The PDK used here is ASAP7 with modified .lib files: the timing, capacitance and power values were changed, while the .lef, .gds and wire RC files are unchanged. All results below are for the modified .lib, and differ from what the original PDK gives.

<file path="config.mk">
export PLATFORM = asap7
export DESIGN_NAME = osc_meas_counter
export DESIGN_NICKNAME = d
export VERILOG_FILES = /design/src/rtl/osc_meas_pkg.sv /design/src/rtl/osc_meas_sync.sv /design/src/rtl/osc_meas_counter.sv
export SDC_FILE = /design/constraint.sdc
export NUM_CORES = 1
export LEC_CHECK = 0
export ABC_CLOCK_PERIOD_IN_PS = 160
export BC_NLDM_LIB_FILES = /design/modified/asap7sc7p5t_AO_RVT_FF_nldm_211120.lib /design/modified/asap7sc7p5t_INVBUF_RVT_FF_nldm_220122.lib /design/modified/asap7sc7p5t_OA_RVT_FF_nldm_211120.lib /design/modified/asap7sc7p5t_SIMPLE_RVT_FF_nldm_211120.lib /design/modified/asap7sc7p5t_SEQ_RVT_FF_nldm_220123.lib
export BUFFER_PORTS_ARGS = -buffer_cell BUFx2_ASAP7_75t_R
export CAP_MARGIN = 20
export CORE_ASPECT_RATIO = 1.4
export CORE_MARGIN = 1.2
export CORE_UTILIZATION = 54
export CORNER = BC
export CTS_BUF_LIST = BUFx8_ASAP7_75t_R
export DETAILED_ROUTE_END_ITERATION = 6
export PLACE_DENSITY_LB_ADDON = 0.12
export SETUP_SLACK_MARGIN = 50.0
export SLEW_MARGIN = 15
export SYNTH_ARGS = -nofsm -noshare
export SYNTH_HDL_FRONTEND = slang
export SYNTH_SLANG_ARGS = --single-unit
</file>
<file path="constraint.sdc">
# times in ps, capacitances in fF
create_clock -name CLK -period 160 [get_ports CLK]
set_input_delay 24 -clock CLK [delete_from_list [all_inputs] [get_ports CLK]]
set_output_delay 24 -clock CLK [all_outputs]
set_load 1 [all_outputs]
</file>
<file path="src/rtl/osc_meas_pkg.sv">
// osc_meas_pkg
//   Shared types and constants for the oscillator measurement counter.
//   - state_e    : measurement FSM states
//   - ARM_CYCLES : length of the ARM phase in CLK cycles
//   - CNT_W_DEF / WIN_W_DEF : default widths of the edge counter and window length
package osc_meas_pkg;

    typedef enum logic [1:0] {
        IDLE    = 2'd0,
        ARM     = 2'd1,
        MEASURE = 2'd2,
        HOLD    = 2'd3
    } state_e;

    localparam int ARM_CYCLES = 2;
    localparam int CNT_W_DEF  = 24;
    localparam int WIN_W_DEF  = 16;

endpackage

</file>
<file path="src/rtl/osc_meas_sync.sv">
// osc_meas_sync
//   Brings the asynchronous oscillator net into the CLK domain through two
//   flops, and uses a third flop as a one-cycle history for rising-edge
//   detection.
//   Ports:
//     CLK    in  reference clock
//     RN     in  synchronous active-low reset (clears all three flops)
//     flush  in  drop any pending edge: history is aligned to the newest
//                synchronized sample, so no rise is reported next cycle
//     osc_in in  buffered oscillator signal (asynchronous)
//     rise   out one-cycle pulse per detected rising edge (s2 & ~s3)
module osc_meas_sync (
    input  logic CLK,
    input  logic RN,
    input  logic flush,
    input  logic osc_in,
    output logic rise
);

    logic s1, s2, s3;

    always_ff @(posedge CLK) begin
        if (!RN) begin
            s1 <= 1'b0;
            s2 <= 1'b0;
            s3 <= 1'b0;
        end else begin
            s1 <= osc_in;
            s2 <= s1;
            // While flushing, s3 tracks the value entering s2 so a level that
            // was already high before the window does not look like an edge.
            s3 <= flush ? s1 : s2;
        end
    end

    assign rise = s2 & ~s3;

endmodule

</file>
<file path="src/rtl/osc_meas_counter.sv">
// osc_meas_counter
//   Counts rising edges of the buffered ring-oscillator output over a
//   programmable number of CLK cycles and holds the result for readout with
//   a valid/ack handshake.
//   Ports:
//     CLK          in  reference clock (single domain)
//     RN           in  synchronous active-low reset
//     start        in  measurement request pulse, honoured only in IDLE
//     win_len      in  window length in CLK cycles, latched on accepted start
//     osc_in       in  oscillator signal, asynchronous to CLK
//     busy         out high in ARM and MEASURE
//     result_valid out high in HOLD
//     result_ack   in  consumer accepts the result while result_valid
//     count        out rising edges counted in the last window
//     overflow     out counter exceeded 2^CNT_W-1 during the last window
//   Build option: define OSC_MEAS_SATURATE_EN to make the counter saturate at
//   its maximum; otherwise it wraps and overflow is a sticky wrap flag.
import osc_meas_pkg::*;

module osc_meas_counter #(
    parameter int CNT_W = CNT_W_DEF,
    parameter int WIN_W = WIN_W_DEF
) (
    input  logic             CLK,
    input  logic             RN,
    input  logic             start,
    input  logic [WIN_W-1:0] win_len,
    input  logic             osc_in,
    output logic             busy,
    output logic             result_valid,
    input  logic             result_ack,
    output logic [CNT_W-1:0] count,
    output logic             overflow
);

    localparam int ARM_W = (ARM_CYCLES > 1) ? $clog2(ARM_CYCLES) : 1;
    localparam logic [ARM_W-1:0] ARM_LAST = ARM_W'(ARM_CYCLES - 1);

    state_e           state;
    logic [ARM_W-1:0] arm_cnt;
    logic [WIN_W-1:0] win_q;
    logic [WIN_W-1:0] win_cnt;
    logic             rise;
    logic [CNT_W-1:0] cnt_next;
    logic             ovf_hit;

    osc_meas_sync u_sync (
        .CLK    (CLK),
        .RN     (RN),
        .flush  (state == ARM),
        .osc_in (osc_in),
        .rise   (rise)
    );

    // Value of the counter after one more edge, and whether that edge
    // overflows the counter.
    always_comb begin
        cnt_next = count;
        ovf_hit  = 1'b0;
`ifdef OSC_MEAS_SATURATE_EN
        if (&count) begin
            ovf_hit = 1'b1;
        end else begin
            cnt_next = count + CNT_W'(1);
        end
`else
        {ovf_hit, cnt_next} = {1'b0, count} + {1'b0, CNT_W'(1)};
`endif
    end

    // count is the edge counter itself: it only moves in MEASURE and is
    // cleared in ARM, so it already holds steady through HOLD and IDLE.
    always_ff @(posedge CLK) begin
        if (!RN) begin
            state        <= IDLE;
            arm_cnt      <= '0;
            win_q        <= '0;
            win_cnt      <= '0;
            count        <= '0;
            overflow     <= 1'b0;
            busy         <= 1'b0;
            result_valid <= 1'b0;
        end else begin
            case (state)
                IDLE: begin
                    if (start) begin
                        win_q   <= win_len;
                        arm_cnt <= '0;
                        busy    <= 1'b1;
                        state   <= ARM;
                    end
                end
                ARM: begin
                    count    <= '0;
                    overflow <= 1'b0;
                    win_cnt  <= win_q;
                    arm_cnt  <= arm_cnt + ARM_W'(1);
                    if (arm_cnt == ARM_LAST) begin
                        if (win_q == '0) begin
                            busy         <= 1'b0;
                            result_valid <= 1'b1;
                            state        <= HOLD;
                        end else begin
                            state <= MEASURE;
                        end
                    end
                end
                MEASURE: begin
                    win_cnt <= win_cnt - WIN_W'(1);
                    if (rise) begin
                        count <= cnt_next;
                        if (ovf_hit) begin
                            overflow <= 1'b1;
                        end
                    end
                    if (win_cnt == WIN_W'(1)) begin
                        busy         <= 1'b0;
                        result_valid <= 1'b1;
                        state        <= HOLD;
                    end
                end
                HOLD: begin
                    // A start arriving with the ack is dropped: only IDLE
                    // looks at start.
                    if (result_ack) begin
                        result_valid <= 1'b0;
                        state        <= IDLE;
                    end
                end
                default: state <= IDLE;
            endcase
        end
    end

endmodule

</file>
<file path="asap7_excerpts/config.mk">
# Some lines of asap7/config.mk
# A value set with ?= is a default, which the design's own settings replace.
export DONT_USE_CELLS          = *x1p*_ASAP7* *xp*_ASAP7*
export DONT_USE_CELLS          += SDF* ICG*
export PLACE_DENSITY ?= 0.60
export MIN_ROUTING_LAYER       ?= M2
export MIN_CLK_ROUTING_LAYER   ?= M4
export MAX_ROUTING_LAYER       ?= M7
</file>
<file path="asap7_excerpts/tech.lef">
# Some lines of asap7/lef/asap7_tech_1x_201209.lef
LAYER M2
  TYPE ROUTING ;
  DIRECTION HORIZONTAL ;
  WIDTH 0.018 ;
  PITCH 0.045 0.036 ;
END M2
LAYER M3
  TYPE ROUTING ;
  DIRECTION VERTICAL ;
  PITCH 0.036 ;
  WIDTH 0.018 ;
END M3
LAYER M4
  TYPE ROUTING ;
  DIRECTION HORIZONTAL ;
  PITCH 0.048 ;
  WIDTH 0.024 ;
END M4
LAYER M5
  TYPE ROUTING ;
  DIRECTION VERTICAL ;
  PITCH 0.048 ;
  WIDTH 0.024 ;
END M5
LAYER M6
  TYPE ROUTING ;
  DIRECTION HORIZONTAL ;
  PITCH 0.064 ;
  WIDTH 0.032 ;
END M6
LAYER M7
  TYPE ROUTING ;
  DIRECTION VERTICAL ;
  PITCH 0.064 ;
  WIDTH 0.032 ;
  TYPE ROUTING ;
  DIRECTION VERTICAL ;
END M7
# Some lines of asap7/lef/asap7sc7p5t_28_R_1x_220121a.lef
SITE asap7sc7p5t
  CLASS CORE ;
  SIZE 0.054 BY 0.270 ;
END asap7sc7p5t
</file>
<file path="asap7_excerpts/setRC.tcl">
# Some lines of asap7/setRC.tcl
# kohm/um and fF/um, for estimates until the routed wires are extracted.
set_layer_rc -layer M2 -resistance 4.62311E-02 -capacitance 1.84542E-01
set_layer_rc -layer M3 -resistance 3.63251E-02 -capacitance 1.53955E-01
set_layer_rc -layer M4 -resistance 2.03083E-02 -capacitance 1.89434E-01
set_layer_rc -layer M5 -resistance 1.93005E-02 -capacitance 1.71593E-01
set_layer_rc -layer M6 -resistance 1.18619E-02 -capacitance 1.76146E-01
set_layer_rc -layer M7 -resistance 1.25311E-02 -capacitance 1.47030E-01
set_wire_rc -signal -resistance 3.23151E-02 -capacitance 1.73323E-01
set_wire_rc -clock -resistance 5.13971E-02 -capacitance 1.44549E-01
</file>
<file path="asap7_excerpts/modified/cells.lib">
/* modified .lib: these are not the original PDK's values */
/* Excerpt of the modified library that the flow read. It holds, for a selection of cell families,
   the type with the most total area after synthesis (run 1). It also covers part of the worst setup
   path after layout (run 1). Some of that path's arcs have their delay table, with only the index
   points near the path's slews and loads. Further tables are examples, with their first few index
   points only. Units and nominal conditions, the same in each file, are given once. Other cells,
   attributes and tables are omitted. */
/* /design/modified/asap7sc7p5t_AO_RVT_FF_nldm_211120.lib (modified) */
library (asap7sc7p5t_AO_RVT_FF_nldm_211120) {
  delay_model : table_lookup;
  capacitive_load_unit (1,ff);
  leakage_power_unit : "1pW";
  time_unit : "1ps";
  voltage_unit : "1V";
  nom_voltage : 0.77;
  lu_table_template (delay_template_7x7_x1) {
    variable_1 : input_net_transition;
    variable_2 : total_output_net_capacitance;
  }
  power_lut_template (power_template_7x7_x1) {
    variable_1 : input_transition_time;
    variable_2 : total_output_net_capacitance;
  }
  cell (AO21x1_ASAP7_75t_R) {
    area : 0.08748;
    leakage_power () {
      value : 62.3315;
    }
    pin (Y) {
      direction : output;
      function : "(A1 * A2) + (B)";
      max_capacitance : 46.08;
      timing () {
        related_pin : "A1";
        timing_sense : positive_unate;
        timing_type : combinational;
        cell_rise (delay_template_7x7_x1) {
          index_1 ("5, 10");
          index_2 ("0.72, 1.44");
          values ( \
            "9.8444, 11.6605", \
            "10.5454, 12.3644" \
          );
        }
      }
      internal_power () {
        related_pin : "B";
        when : "(!A1 * !A2)";
        rise_power (power_template_7x7_x1) {
          index_1 ("5, 10, 20");
          index_2 ("0.72, 1.44");
          values ( \
            "0.0896854, 0.0939046", \
            "0.085379, 0.0888509", \
            "0.0828576, 0.0860047" \
          );
        }
      }
    }
    pin (A1) {
      direction : input;
      capacitance : 0.632408;
    }
    pin (A2) {
      direction : input;
      capacitance : 0.646856;
    }
    pin (B) {
      direction : input;
      capacitance : 0.647152;
    }
  }
}
/* /design/modified/asap7sc7p5t_INVBUF_RVT_FF_nldm_220122.lib (modified) */
library (asap7sc7p5t_INVBUF_RVT_FF_nldm_211120) {
  lu_table_template (delay_template_7x7_x1) {
    variable_1 : input_net_transition;
    variable_2 : total_output_net_capacitance;
  }
  cell (BUFx2_ASAP7_75t_R) {
    area : 0.0729;
    leakage_power () {
      value : 60.0152;
    }
    pin (Y) {
      direction : output;
      function : "A";
      max_capacitance : 92.16;
      timing () {
        related_pin : "A";
        timing_sense : positive_unate;
        timing_type : combinational;
        cell_rise (delay_template_7x7_x1) {
          index_1 ("5, 10");
          index_2 ("1.44, 2.88, 5.76");
          values ( \
            "11.0364, 13.0254, 16.5523", \
            "12.3625, 14.3464, 17.8755" \
          );
        }
      }
    }
    pin (A) {
      direction : input;
      capacitance : 0.571272;
    }
  }
  cell (INVx1_ASAP7_75t_R) {
    area : 0.04374;
    leakage_power () {
      value : 16.6343;
    }
    pin (Y) {
      direction : output;
      function : "!A";
      max_capacitance : 46.08;
      timing () {
        related_pin : "A";
        timing_sense : negative_unate;
        timing_type : combinational;
        cell_rise (delay_template_7x7_x1) {
          index_1 ("5, 10");
          index_2 ("0.72, 1.44, 2.88");
          values ( \
            "4.63325, 6.39499, 9.84474", \
            "5.95176, 7.89517, 11.3294" \
          );
        }
      }
    }
    pin (A) {
      direction : input;
      capacitance : 0.60167;
    }
  }
}
/* /design/modified/asap7sc7p5t_OA_RVT_FF_nldm_211120.lib (modified) */
library (asap7sc7p5t_OA_RVT_FF_nldm_211120) {
  lu_table_template (delay_template_7x7_x1) {
    variable_1 : input_net_transition;
    variable_2 : total_output_net_capacitance;
  }
  power_lut_template (power_template_7x7_x1) {
    variable_1 : input_transition_time;
    variable_2 : total_output_net_capacitance;
  }
  cell (OA211x2_ASAP7_75t_R) {
    area : 0.11664;
    leakage_power () {
      value : 40.6519;
    }
    pin (Y) {
      direction : output;
      function : "(A1 * B * C) + (A2 * B * C)";
      max_capacitance : 92.16;
      timing () {
        related_pin : "A2";
        timing_sense : positive_unate;
        timing_type : combinational;
        cell_fall (delay_template_7x7_x1) {
          index_1 ("20, 40");
          index_2 ("1.44, 2.88");
          values ( \
            "21.8257, 24.1105", \
            "26.4489, 28.7151" \
          );
        }
      }
      internal_power () {
        related_pin : "C";
        when : "(!A1 * A2 * B)";
        rise_power (power_template_7x7_x1) {
          index_1 ("5, 10, 20");
          index_2 ("1.44, 2.88");
          values ( \
            "0.215265, 0.220893", \
            "0.213269, 0.218706", \
            "0.210791, 0.215384" \
          );
        }
      }
    }
    pin (A1) {
      direction : input;
      capacitance : 0.492461;
    }
    pin (A2) {
      direction : input;
      capacitance : 0.519081;
    }
    pin (B) {
      direction : input;
      capacitance : 0.397685;
    }
    pin (C) {
      direction : input;
      capacitance : 0.407008;
    }
  }
  cell (OA21x2_ASAP7_75t_R) {
    area : 0.10206;
    pin (Y) {
      direction : output;
      function : "(A1 * B) + (A2 * B)";
      max_capacitance : 92.16;
      timing () {
        related_pin : "A1";
        timing_sense : positive_unate;
        timing_type : combinational;
        cell_fall (delay_template_7x7_x1) {
          index_1 ("5, 10");
          index_2 ("1.44, 2.88");
          values ( \
            "13.9308, 15.969", \
            "14.8056, 16.8396" \
          );
        }
      }
    }
    pin (A1) {
      direction : input;
      capacitance : 0.562705;
    }
    pin (A2) {
      direction : input;
      capacitance : 0.590126;
    }
    pin (B) {
      direction : input;
      capacitance : 0.579052;
    }
  }
}
/* /design/modified/asap7sc7p5t_SIMPLE_RVT_FF_nldm_211120.lib (modified) */
library (asap7sc7p5t_SIMPLE_RVT_FF_nldm_250407) {
  lu_table_template (delay_template_7x7) {
    variable_1 : input_net_transition;
    variable_2 : total_output_net_capacitance;
  }
  cell (AND2x2_ASAP7_75t_R) {
    area : 0.08748;
    cell_leakage_power : 67.6282;
    leakage_power () {
      value : 67.6282;
    }
    pin (Y) {
      direction : output;
      function : "(A * B)";
      max_capacitance : 92.16;
      timing () {
        related_pin : "A";
        timing_sense : positive_unate;
        timing_type : combinational;
        cell_rise (delay_template_7x7) {
          index_1 ("5, 10");
          index_2 ("1.44, 2.88, 5.76");
          values ( \
            "11.288, 13.2209, 16.5551", \
            "12.0415, 13.9725, 17.3023" \
          );
        }
      }
    }
    pin (A) {
      direction : input;
      capacitance : 0.475043;
    }
    pin (B) {
      direction : input;
      capacitance : 0.484689;
    }
  }
  cell (NAND2x1_ASAP7_75t_R) {
    area : 0.08748;
    cell_leakage_power : 59.8787;
    leakage_power () {
      value : 59.8787;
    }
    pin (Y) {
      direction : output;
      function : "(!A) + (!B)";
      max_capacitance : 46.08;
      timing () {
        related_pin : "A";
        timing_sense : negative_unate;
        timing_type : combinational;
        cell_rise (delay_template_7x7) {
          index_1 ("5, 10");
          index_2 ("0.72, 1.44");
          values ( \
            "7.59984, 9.56206", \
            "9.2061, 11.18" \
          );
        }
      }
    }
    pin (A) {
      direction : input;
      capacitance : 1.02503;
    }
    pin (B) {
      direction : input;
      capacitance : 1.02652;
    }
  }
  cell (NOR2x1_ASAP7_75t_R) {
    area : 0.08748;
    cell_leakage_power : 28.8999;
    leakage_power () {
      value : 28.8999;
    }
    pin (Y) {
      direction : output;
      function : "(!A * !B)";
      max_capacitance : 46.08;
      timing () {
        related_pin : "A";
        timing_sense : negative_unate;
        timing_type : combinational;
        cell_rise (delay_template_7x7) {
          index_1 ("5, 10, 20");
          index_2 ("0.72, 1.44, 2.88");
          values ( \
            "7.75681, 9.91643, 14.1404", \
            "9.1501, 11.3786, 15.6237", \
            "10.9451, 13.6021, 18.3191" \
          );
        }
      }
    }
    pin (A) {
      direction : input;
      capacitance : 0.91513;
    }
    pin (B) {
      direction : input;
      capacitance : 0.92752;
    }
  }
  cell (OR3x1_ASAP7_75t_R) {
    area : 0.08748;
    cell_leakage_power : 51.6928;
    leakage_power () {
      value : 51.6928;
    }
    pin (Y) {
      direction : output;
      function : "(A) + (B) + (C)";
      max_capacitance : 46.08;
      timing () {
        related_pin : "C";
        timing_sense : positive_unate;
        timing_type : combinational;
        cell_fall (delay_template_7x7) {
          index_1 ("20, 40, 80");
          index_2 ("2.88, 5.76");
          values ( \
            "27.6922, 34.7155", \
            "30.3127, 37.4352", \
            "34.3212, 41.5976" \
          );
        }
      }
    }
    pin (A) {
      direction : input;
      capacitance : 0.483734;
    }
    pin (B) {
      direction : input;
      capacitance : 0.453758;
    }
    pin (C) {
      direction : input;
      capacitance : 0.478238;
    }
  }
  cell (OR4x1_ASAP7_75t_R) {
    area : 0.10206;
    pin (Y) {
      direction : output;
      function : "(A) + (B) + (C) + (D)";
      max_capacitance : 46.08;
      timing () {
        related_pin : "D";
        timing_sense : positive_unate;
        timing_type : combinational;
        cell_fall (delay_template_7x7) {
          index_1 ("10, 20");
          index_2 ("2.88, 5.76, 11.52");
          values ( \
            "32.1575, 39.6843, 53.0957", \
            "33.5957, 41.1088, 54.5352" \
          );
        }
      }
    }
    pin (A) {
      direction : input;
      capacitance : 0.486128;
    }
    pin (B) {
      direction : input;
      capacitance : 0.454097;
    }
    pin (C) {
      direction : input;
      capacitance : 0.453127;
    }
    pin (D) {
      direction : input;
      capacitance : 0.466528;
    }
  }
  cell (OR5x1_ASAP7_75t_R) {
    area : 0.11664;
    pin (Y) {
      direction : output;
      function : "(A) + (B) + (C) + (D) + (E)";
      max_capacitance : 46.08;
      timing () {
        related_pin : "A";
        timing_sense : positive_unate;
        timing_type : combinational;
        cell_fall (delay_template_7x7) {
          index_1 ("10, 20, 40, 80");
          index_2 ("2.88, 5.76");
          values ( \
            "32.4451, 40.5248", \
            "34.8182, 42.8941", \
            "39.6368, 47.7082", \
            "46.709, 54.9227" \
          );
        }
      }
    }
    pin (A) {
      direction : input;
      capacitance : 0.419832;
    }
    pin (B) {
      direction : input;
      capacitance : 0.386634;
    }
    pin (C) {
      direction : input;
      capacitance : 0.385151;
    }
    pin (D) {
      direction : input;
      capacitance : 0.385451;
    }
    pin (E) {
      direction : input;
      capacitance : 0.41562;
    }
  }
  cell (XNOR2x2_ASAP7_75t_R) {
    area : 0.16038;
    cell_leakage_power : 77.1825;
    leakage_power () {
      value : 77.1825;
    }
    pin (Y) {
      direction : output;
      function : "(A * B) + (!A * !B)";
      max_capacitance : 92.16;
      timing () {
        related_pin : "A";
        timing_sense : non_unate;
        timing_type : combinational;
        cell_rise (delay_template_7x7) {
          index_1 ("5, 10");
          index_2 ("1.44, 2.88, 5.76");
          values ( \
            "20.9427, 23.2327, 27.3442", \
            "22.1096, 24.4051, 28.5125" \
          );
        }
      }
    }
    pin (A) {
      direction : input;
      capacitance : 0.984838;
    }
    pin (B) {
      direction : input;
      capacitance : 0.923049;
    }
  }
}
/* /design/modified/asap7sc7p5t_SEQ_RVT_FF_nldm_220123.lib (modified) */
library (asap7sc7p5t_SEQ_RVT_FF_nldm_220123) {
  lu_table_template (delay_template_7x7) {
    variable_1 : input_net_transition;
    variable_2 : total_output_net_capacitance;
  }
  power_lut_template (passive_power_template_7x1) {
    variable_1 : input_transition_time;
  }
  cell (DFFHQNx1_ASAP7_75t_R) {
    area : 0.2916;
    leakage_power () {
      value : 103.982;
    }
    pin (QN) {
      direction : output;
      function : "IQN";
      max_capacitance : 46.08;
      timing () {
        related_pin : "CLK";
        timing_sense : non_unate;
        timing_type : rising_edge;
        cell_fall (delay_template_7x7) {
          index_1 ("5, 10, 20");
          index_2 ("1.44, 2.88");
          values ( \
            "26.8418, 31.1741", \
            "27.9878, 32.3212", \
            "30.0248, 34.3537" \
          );
        }
      }
    }
    pin (CLK) {
      direction : input;
      capacitance : 0.391508;
      internal_power () {
        when : "(!D * !QN)";
        fall_power (passive_power_template_7x1) {
          index_1 ("5, 10, 20");
          values ( \
            "0.481759, 0.47787, 0.474409" \
          );
        }
      }
    }
    pin (D) {
      direction : input;
      capacitance : 0.466012;
    }
    ff (IQN,IQNN) {
      clocked_on : "CLK";
      next_state : "!D";
    }
  }
}
</file>
The following results are with the modified .lib, not the original.
-- Cells and area after synthesis (run 1), for the excerpt's cell types
- instances and area (cell type ; number ; area (um^2)):
    DFFHQNx1 ; 65 ; 18.954
    OA211x2 ; 33 ; 3.849
    AO21x1 ; 27 ; 2.362
    NAND2x1 ; 26 ; 2.274
    XNOR2x2 ; 14 ; 2.245
    AND2x2 ; 23 ; 2.012
    INVx1 ; 46 ; 2.012
    OA21x2 ; 15 ; 1.531
    OR3x1 ; 17 ; 1.487
    BUFx2 ; 20 ; 1.458
    NOR2x1 ; 12 ; 1.050
    OR5x1 ; 6 ; 0.700
    OR4x1 ; 6 ; 0.612
    other types (18) ; 84 ; 8.996
    total ; 394 ; 49.543

-- Cell delays on the worst setup path of the routed design (run 1)
Loads are pin plus wire capacitance. Wire resistance can move a delay away from a plain table lookup.
- path type: flip-flop to flip-flop
- launch clock arrival: 33.5 ps
- arcs (cell type ; pins ; edges ; wire delay to the input (ps) ; input slew (ps) ; fanout ; load capacitance (fF) ; cell delay (ps) ; output arrival (ps)):
    DFFHQNx1 ; CLK -> QN ; rise -> fall ; 0.0 ; 9.2 ; 2 ; 1.56 ; 28.1 ; 61.6
    OR4x1 ; D -> Y ; fall -> fall ; 0.2 ; 13.6 ; 4 ; 3.11 ; 33.1 ; 94.8
    OR5x1 ; A -> Y ; fall -> fall ; 0.5 ; 21.5 ; 6 ; 4.76 ; 39.9 ; 135.2
    OR3x1 ; C -> Y ; fall -> fall ; 1.1 ; 32.5 ; 4 ; 3.51 ; 30.7 ; 167.0
    OA211x2 ; A2 -> Y ; fall -> fall ; 0.3 ; 22.4 ; 1 ; 0.66 ; 21.1 ; 188.5
    OA21x2 ; A1 -> Y ; fall -> fall ; 0.0 ; 7.5 ; 1 ; 0.60 ; 13.2 ; 201.7
- data arrival time: 201.7 ps
- data required time: 189.5 ps
- setup slack: -12.2 ps

The following results are with the modified .lib, not the original.
==> metrics.md, run 1 <==
| Metric | Value |
|---|---|
| Worst slew pin tran | `48.6 ps` |
| Non-filler cells, final | `627` |
| Overall die height | `13.7 um` |
| # port buffers | `47` |
| Startpoint Class | `flop` |
| CTS buffer count | `9` |
| Gate power share | `40.7%` |
| Pwr Density | `22700 nW/um^2` |
| Outcome | `finished, violations left` |
| Sequential Power Share | `31.1%` |
| Number of global-route vias before repair | `4064` |
| Flop2flop setup slack | `-12 ps` |
| Total of max-cap violations | `0` |
| #FFs+latches synth | `65` |
| Crit Reg-Reg Endpoint | `count[19]` |
| WHS Path Cells | `2` |
| Wirelength per Cell | `2.10 um` |
| Slew Viols, Final | `0` |
| Chip width | `10.5 um` |
| Clock period minus worst slack | `172 ps` |
| Synth-to-layout area growth | `46.2%` |
| Final WS setup | `-12.2 ps` |
| Core ar. | `89.1 um^2` |
| Setup violations, final | `9` |
| Worst path arrival time | `202 ps` |
| Clock sink count | `65` |
| Number of fill cells in the layout | `368` |
| Commonest non-fill, non-tap cell in the layout | `BUFx3` |
| Fin. Hold Viols | `0` |
| Storage cell area | `19.1 um^2` |
| ANT cells | `0` |
| # DRC | `0` |
| Rel. slew slack | `84.8%` |
| Async set-reset flop share out of synthesis | `0%` |
| Switching share of total power | `33.6%` |
| GRT Total Usage | `10.0%` |
| CP endpoint kind | `flop` |
| Post-route cell area | `72.4 um^2` |
| Sequential fraction of the synthesis area | `38.3%` |
| GP Congestion | `0.566` |
| H-tree depth | `3` |
| Max Fanout on Critical Path | `6` |
| Peak supply drop | `8.93 mV` |
| Routed WL | `1320 um` |
| Cells after DPL | `538` |
| RSZ-0062 raised after global routing | `true` |
| Mapped Nets | `415` |
| Die Footprint | `144 um^2` |
| DP HPWL | `781 um` |
| Fin crit share | `108%` |
| Commonest non-fill, non-tap cells in the layout | `85 x BUFx3, 58 x DFFHQNx1, 36 x BUFx6f` |
| TritonRoute pass-1 iters | `4` |
| Congestion Overflow GR | `0` |
| Routed vias | `4362` |
| First-pass GRT wire length | `1860 um` |
| Final setup skew | `2.43 ps` |
| Synth Instances | `394` |
| Reg-to-reg critical path startpoint | `count[0]` |
| Initial Util | `55.6%` |
| Mapped cell area | `49.5 um^2` |
| Clock Latency Late Sink | `34 ps` |
| Required @ worst endpoint | `190 ps` |
| Post-place instance area | `58.6 um^2` |
| Routed vias/inst | `6.96` |
| Cell variety after synth | `31` |
| Net Sw Power | `552 uW` |
| Area of the multi-input gates | `29.7 um^2` |
| Largest net degree at the start of global routing | `43` |
| Mean Syn Cell Area | `0.126 um^2` |
| NumNets Final | `561` |
| Max frequency | `5810 MHz` |
| Total power | `1640 uW` |
| # rows | `41` |
| ANT nets after route | `0` |
| CTS tree | `built` |
| Total number of yosys warnings | `1` |
| Fin Setup TNS | `-65.3 ps` |
| Kind of critical path | `reg2reg` |
| Clock transition at the registers of the reported paths | `9 ps` |
| IO Pins | `48` |
| WHS Endpoint | `win_q[2]` |
| Starting DRC count in detailed routing | `89` |
| Share of cells above drive strength 1 | `59.8%` |
| Hold Crit Class | `in2reg` |
| Lkg Pwr | `0.0385 uW` |
| Pint | `1090 uW` |
| Ys flop type | `DFFHQNx1` |
| Final core utilization | `81.3%` |
| CTS root buf | `BUFx8` |
| Clk buf depth | `2` |
| Failing checks | `setup timing` |
| Clock share of power | `28.2%` |
| Hold Crit Start | `win_len[2]` |
| Reg2reg path depth | `5` |
-- cells in the mapped netlist (8+ instances only) --
library cell  count  area share [%]
DFFHQNx1         65              38
INVx1            46             4.1
OA211x2          33             7.8
AO21x1           27             4.8
NAND2x1          26             4.6
AND2x2           23             4.1
AND3x1           22             3.9
BUFx2            20             2.9
OR3x1            17             3.0
OA21x2           15             3.1
AND4x1           14             2.9
XNOR2x2          14             4.5
NOR2x1           12             2.1
AO32x1            8             1.9
OR2x2             8             1.4
-- metrics by stage --
step,hold slack (ps),setup slack (ps)
6_report,7.42,-12.2
5_1_grt,6.27,-12.0
3_5_place_dp,31.4,-12.2
3_3_place_gp,30.9,-9.84
4_1_cts,0.141,-5.89
2_1_floorplan,25.6,-13.4
-- final cells by class --
cell class / instances / area share, %
Inverter: 47 / 3.52
Sequential cell: 65 / 26.3
Clock buffer: 13 / 3.14
Multi-Input combinational cell: 261 / 41.0
Clock inverter: 3 / 0.221
Timing Repair Buffer: 156 / 22.5
Tap cell: 82 / 3.30
-- power by group through the flow --
stage	sequential (uW)	clock (uW)	combinational, uW
floorplan	523	0	395
global placement	520	0	459
detailed placement	520	0	464
CTS	508	459	590
global route	513	484	690
finish	511	464	669
-- registers in the layout, summed over array words and instances, names as in the netlist --
signal / flops
u_sync.s3: 1
u_sync.s2: 1
u_sync.s1: 1
overflow: 1
count: 24
win_q: 16
state: 2
result_valid: 1
win_cnt: 16
arm_cnt: 1
busy: 1
-- cells by family (layout without fill, tap and decap cells) --
logic type / count (synthesis) / after routing / synth area share [%]
compound gates: 103 / 103 / 22.9
xor+xnor: 14 / 14 / 4.53
buf+inv: 69 / 219 / 7.47
flops: 65 / 65 / 38.3
simple gates: 143 / 144 / 26.9
-- worst max-delay path: stages, from the launching register on --
cell	delay, ps
DFFHQNx1	28
OR4x1	33
OR5x1	40
OR3x1	31
OA211x2	21
OA21x2	13
-- repair_timing --
item                       4_1_cts  5_1_grt
gates resized for setup         93       38
cloned                           8        0
pin swaps                       52       51
setup buffers                   39       25
hold endpoints to repair         0        1
setup endpoints to repair       81       87
hold buffers                     0        1
-- metal layers --
layer	vias up	routed length, um	GRT usage [%]
M7	-	0	0
M6	0	0	0
M5	0	43	3.45
M4	44	91	2.77
M3	263	768	24.1
M2	2367	412	17.6
M1	1688	-	-
-- how the worst max path moves through the flow --
stage | to | cells past startpoint | from
floorplan | count[23] | 7 | count[0]
global placement | count[16] | 6 | count[7]
detailed placement | count[16] | 6 | count[7]
CTS | count[19] | 5 | count[7]
global route | count[19] | 5 | count[0]
finish | count[19] | 5 | count[0]
(Power assumes the default switching activity.)
==> run 2, diff against run 1 <==
--- a/config.mk
+++ b/config.mk
@@ -17,6 +17,7 @@
 export DETAILED_ROUTE_END_ITERATION = 6
 export PLACE_DENSITY_LB_ADDON = 0.12
 export SETUP_SLACK_MARGIN = 50.0
+export SKIP_CTS_REPAIR_TIMING = 1
 export SLEW_MARGIN = 15
 export SYNTH_ARGS = -nofsm -noshare
 export SYNTH_HDL_FRONTEND = slang
The following results are with the modified .lib, not the original.
==> metrics.md, run 2 (same netlist as run 1, synthesis figures left out) <==
| Metric | Value |
|---|---|
| Congestion Overflow GR | `0` |
| Hold Crit Start | `win_len[10]` |
| Largest net degree at the start of global routing | `43` |
| Crit path buf inv count | `1` |
| Top delay family on crit path | `simple AND/OR/NAND/NOR gates` |
| Rel. slew slack | `81.6%` |
| Commonest non-fill, non-tap cell in the layout | `BUFx3` |
| Final WS setup | `-10.2 ps` |
| Worst path arrival time | `200 ps` |
| GRT Total Usage | `8.88%` |
| IO Pins | `48` |
| Reg-to-reg critical path startpoint | `count[7]` |
| Hold slack final | `8.18 ps` |
| Peak supply drop | `7.68 mV` |
| RSZ-0062 raised after global routing | `true` |
| NumNets Final | `557` |
| Max frequency | `5880 MHz` |
| Clock sink count | `65` |
| Die Footprint | `144 um^2` |
| Routed vias | `4232` |
| Flop2flop setup slack | `-10 ps` |
| ANT cells | `0` |
| Slew Viols, Final | `0` |
| M4 WL | `100 um` |
| Chip width | `10.5 um` |
| DRT M2 WL | `385 um` |
| M3 routed WL | `672 um` |
| Number of global-route vias before repair | `3756` |
| ANT nets after route | `0` |
| # port buffers | `47` |
| First-pass GRT wire length | `1670 um` |
| Core ar. | `89.1 um^2` |
| Clk buf depth | `2` |
| Routed WL | `1200 um` |
| Worst Setup SP | `count[7]` |
| Commonest non-fill, non-tap cells in the layout | `88 x BUFx3, 57 x DFFHQNx1, 37 x BUFx2` |
| Setup violations, final | `10` |
| Clock transition at the registers of the reported paths | `9 ps` |
| Required @ worst endpoint | `190 ps` |
| Fin crit share | `106%` |
| Total power | `1570 uW` |
| Initial Util | `55.6%` |
| Worst path max stage delay | `41 ps` |
| Starting DRC count in detailed routing | `84` |
| Most flop-heavy register | `count` |
| Cell breakdown of the critical path | `OR4x1 -> OR5x1 -> BUFx3 -> AOI211x1 -> XNOR2x2 -> AND2x2` |
| Fin Setup TNS | `-52.6 ps` |
| CTS buffer count | `9` |
| Fin. Hold Viols | `0` |
| CTS tree | `built` |
| Kind of critical path | `reg2reg` |
| Max reg flops | `24` |
| Synth-to-layout area growth | `40.7%` |
| Pwr Density | `22600 nW/um^2` |
| Final setup skew | `2.00 ps` |
| Share of cells above drive strength 1 | `57.3%` |
| Total of max-cap violations | `0` |
| CP endpoint kind | `flop` |
| Max Fanout on Critical Path | `6` |
| GP Congestion | `0.566` |
| CP max-delay cell | `OR5x1` |
| Regs by FF count | `count (24), win_cnt (16), win_q (16)` |
| Outcome | `finished, violations left` |
| # DRC | `0` |
| Clock Latency Late Sink | `34 ps` |
| Startpoint Class | `flop` |
| Routed vias/inst | `6.79` |
| Lkg Pwr | `0.0363 uW` |
| # rows | `41` |
| Worst slew pin tran | `59.0 ps` |
| Failing checks | `setup timing` |
| Overall die height | `13.7 um` |
| CTS root buf | `BUFx8` |
| Clock period minus worst slack | `170 ps` |
| DP HPWL | `781 um` |
| Hold Crit Class | `in2reg` |
| Wirelength per Cell | `1.92 um` |
| H-tree depth | `3` |
| TritonRoute pass-1 iters | `4` |
| Number of fill cells in the layout | `411` |
[run 2: final cells by class]
| class | count | area [um^2] | area share (%) |
|---|---|---|---|
| clock inverters | 3 | 0.160 | 0.230 |
| flip-flops and latches | 65 | 19.1 | 27.4 |
| inverters | 47 | 2.42 | 3.47 |
| well taps | 82 | 2.39 | 3.43 |
| multi-input cells | 260 | 28.8 | 41.2 |
| repair buffers | 153 | 14.6 | 21.0 |
| clock buffers | 13 | 2.27 | 3.26 |
[run 2: per-stage QoR]
stage                     instance area, um^2  setup slack (ps)  cells  util (%)
after detailed placement                 58.6             -12.2    538      65.8
after floorplan                          51.6             -13.4    394         -
final                                    69.7             -10.2    623      78.3
after global placement                   58.6             -9.84    538      65.8
after CTS                                61.0             -9.57    554      68.5
after global routing                     69.7             -11.8    623      78.3
[run 2: where the power goes]
part           total, uW  internal [uW]  switching, uW
clock                458            262            196
combinational        601            326            275
sequential           514            462           51.4
[run 2: worst paths after layout]
| path | depth (start not counted) | endpoint |
|---|---|---|
| hold / removal | 2 | win_q[10] |
| setup / recovery | 6 | count[14] |
| hold reg to reg | 1 | u_sync.s2 |
| setup reg to reg | 6 | count[14] |
[run 2: per-layer routing]
metal | up-vias | global-route usage, % | part of all wire, %
M4 | 45 | 2.77 | 8.4
M3 | 255 | 20.7 | 56
M7 | - | 0 | 0
M6 | 0 | 0 | 0
M5 | 0 | 3.08 | 3.2
M2 | 2252 | 16.1 | 32
M1 | 1680 | - | -
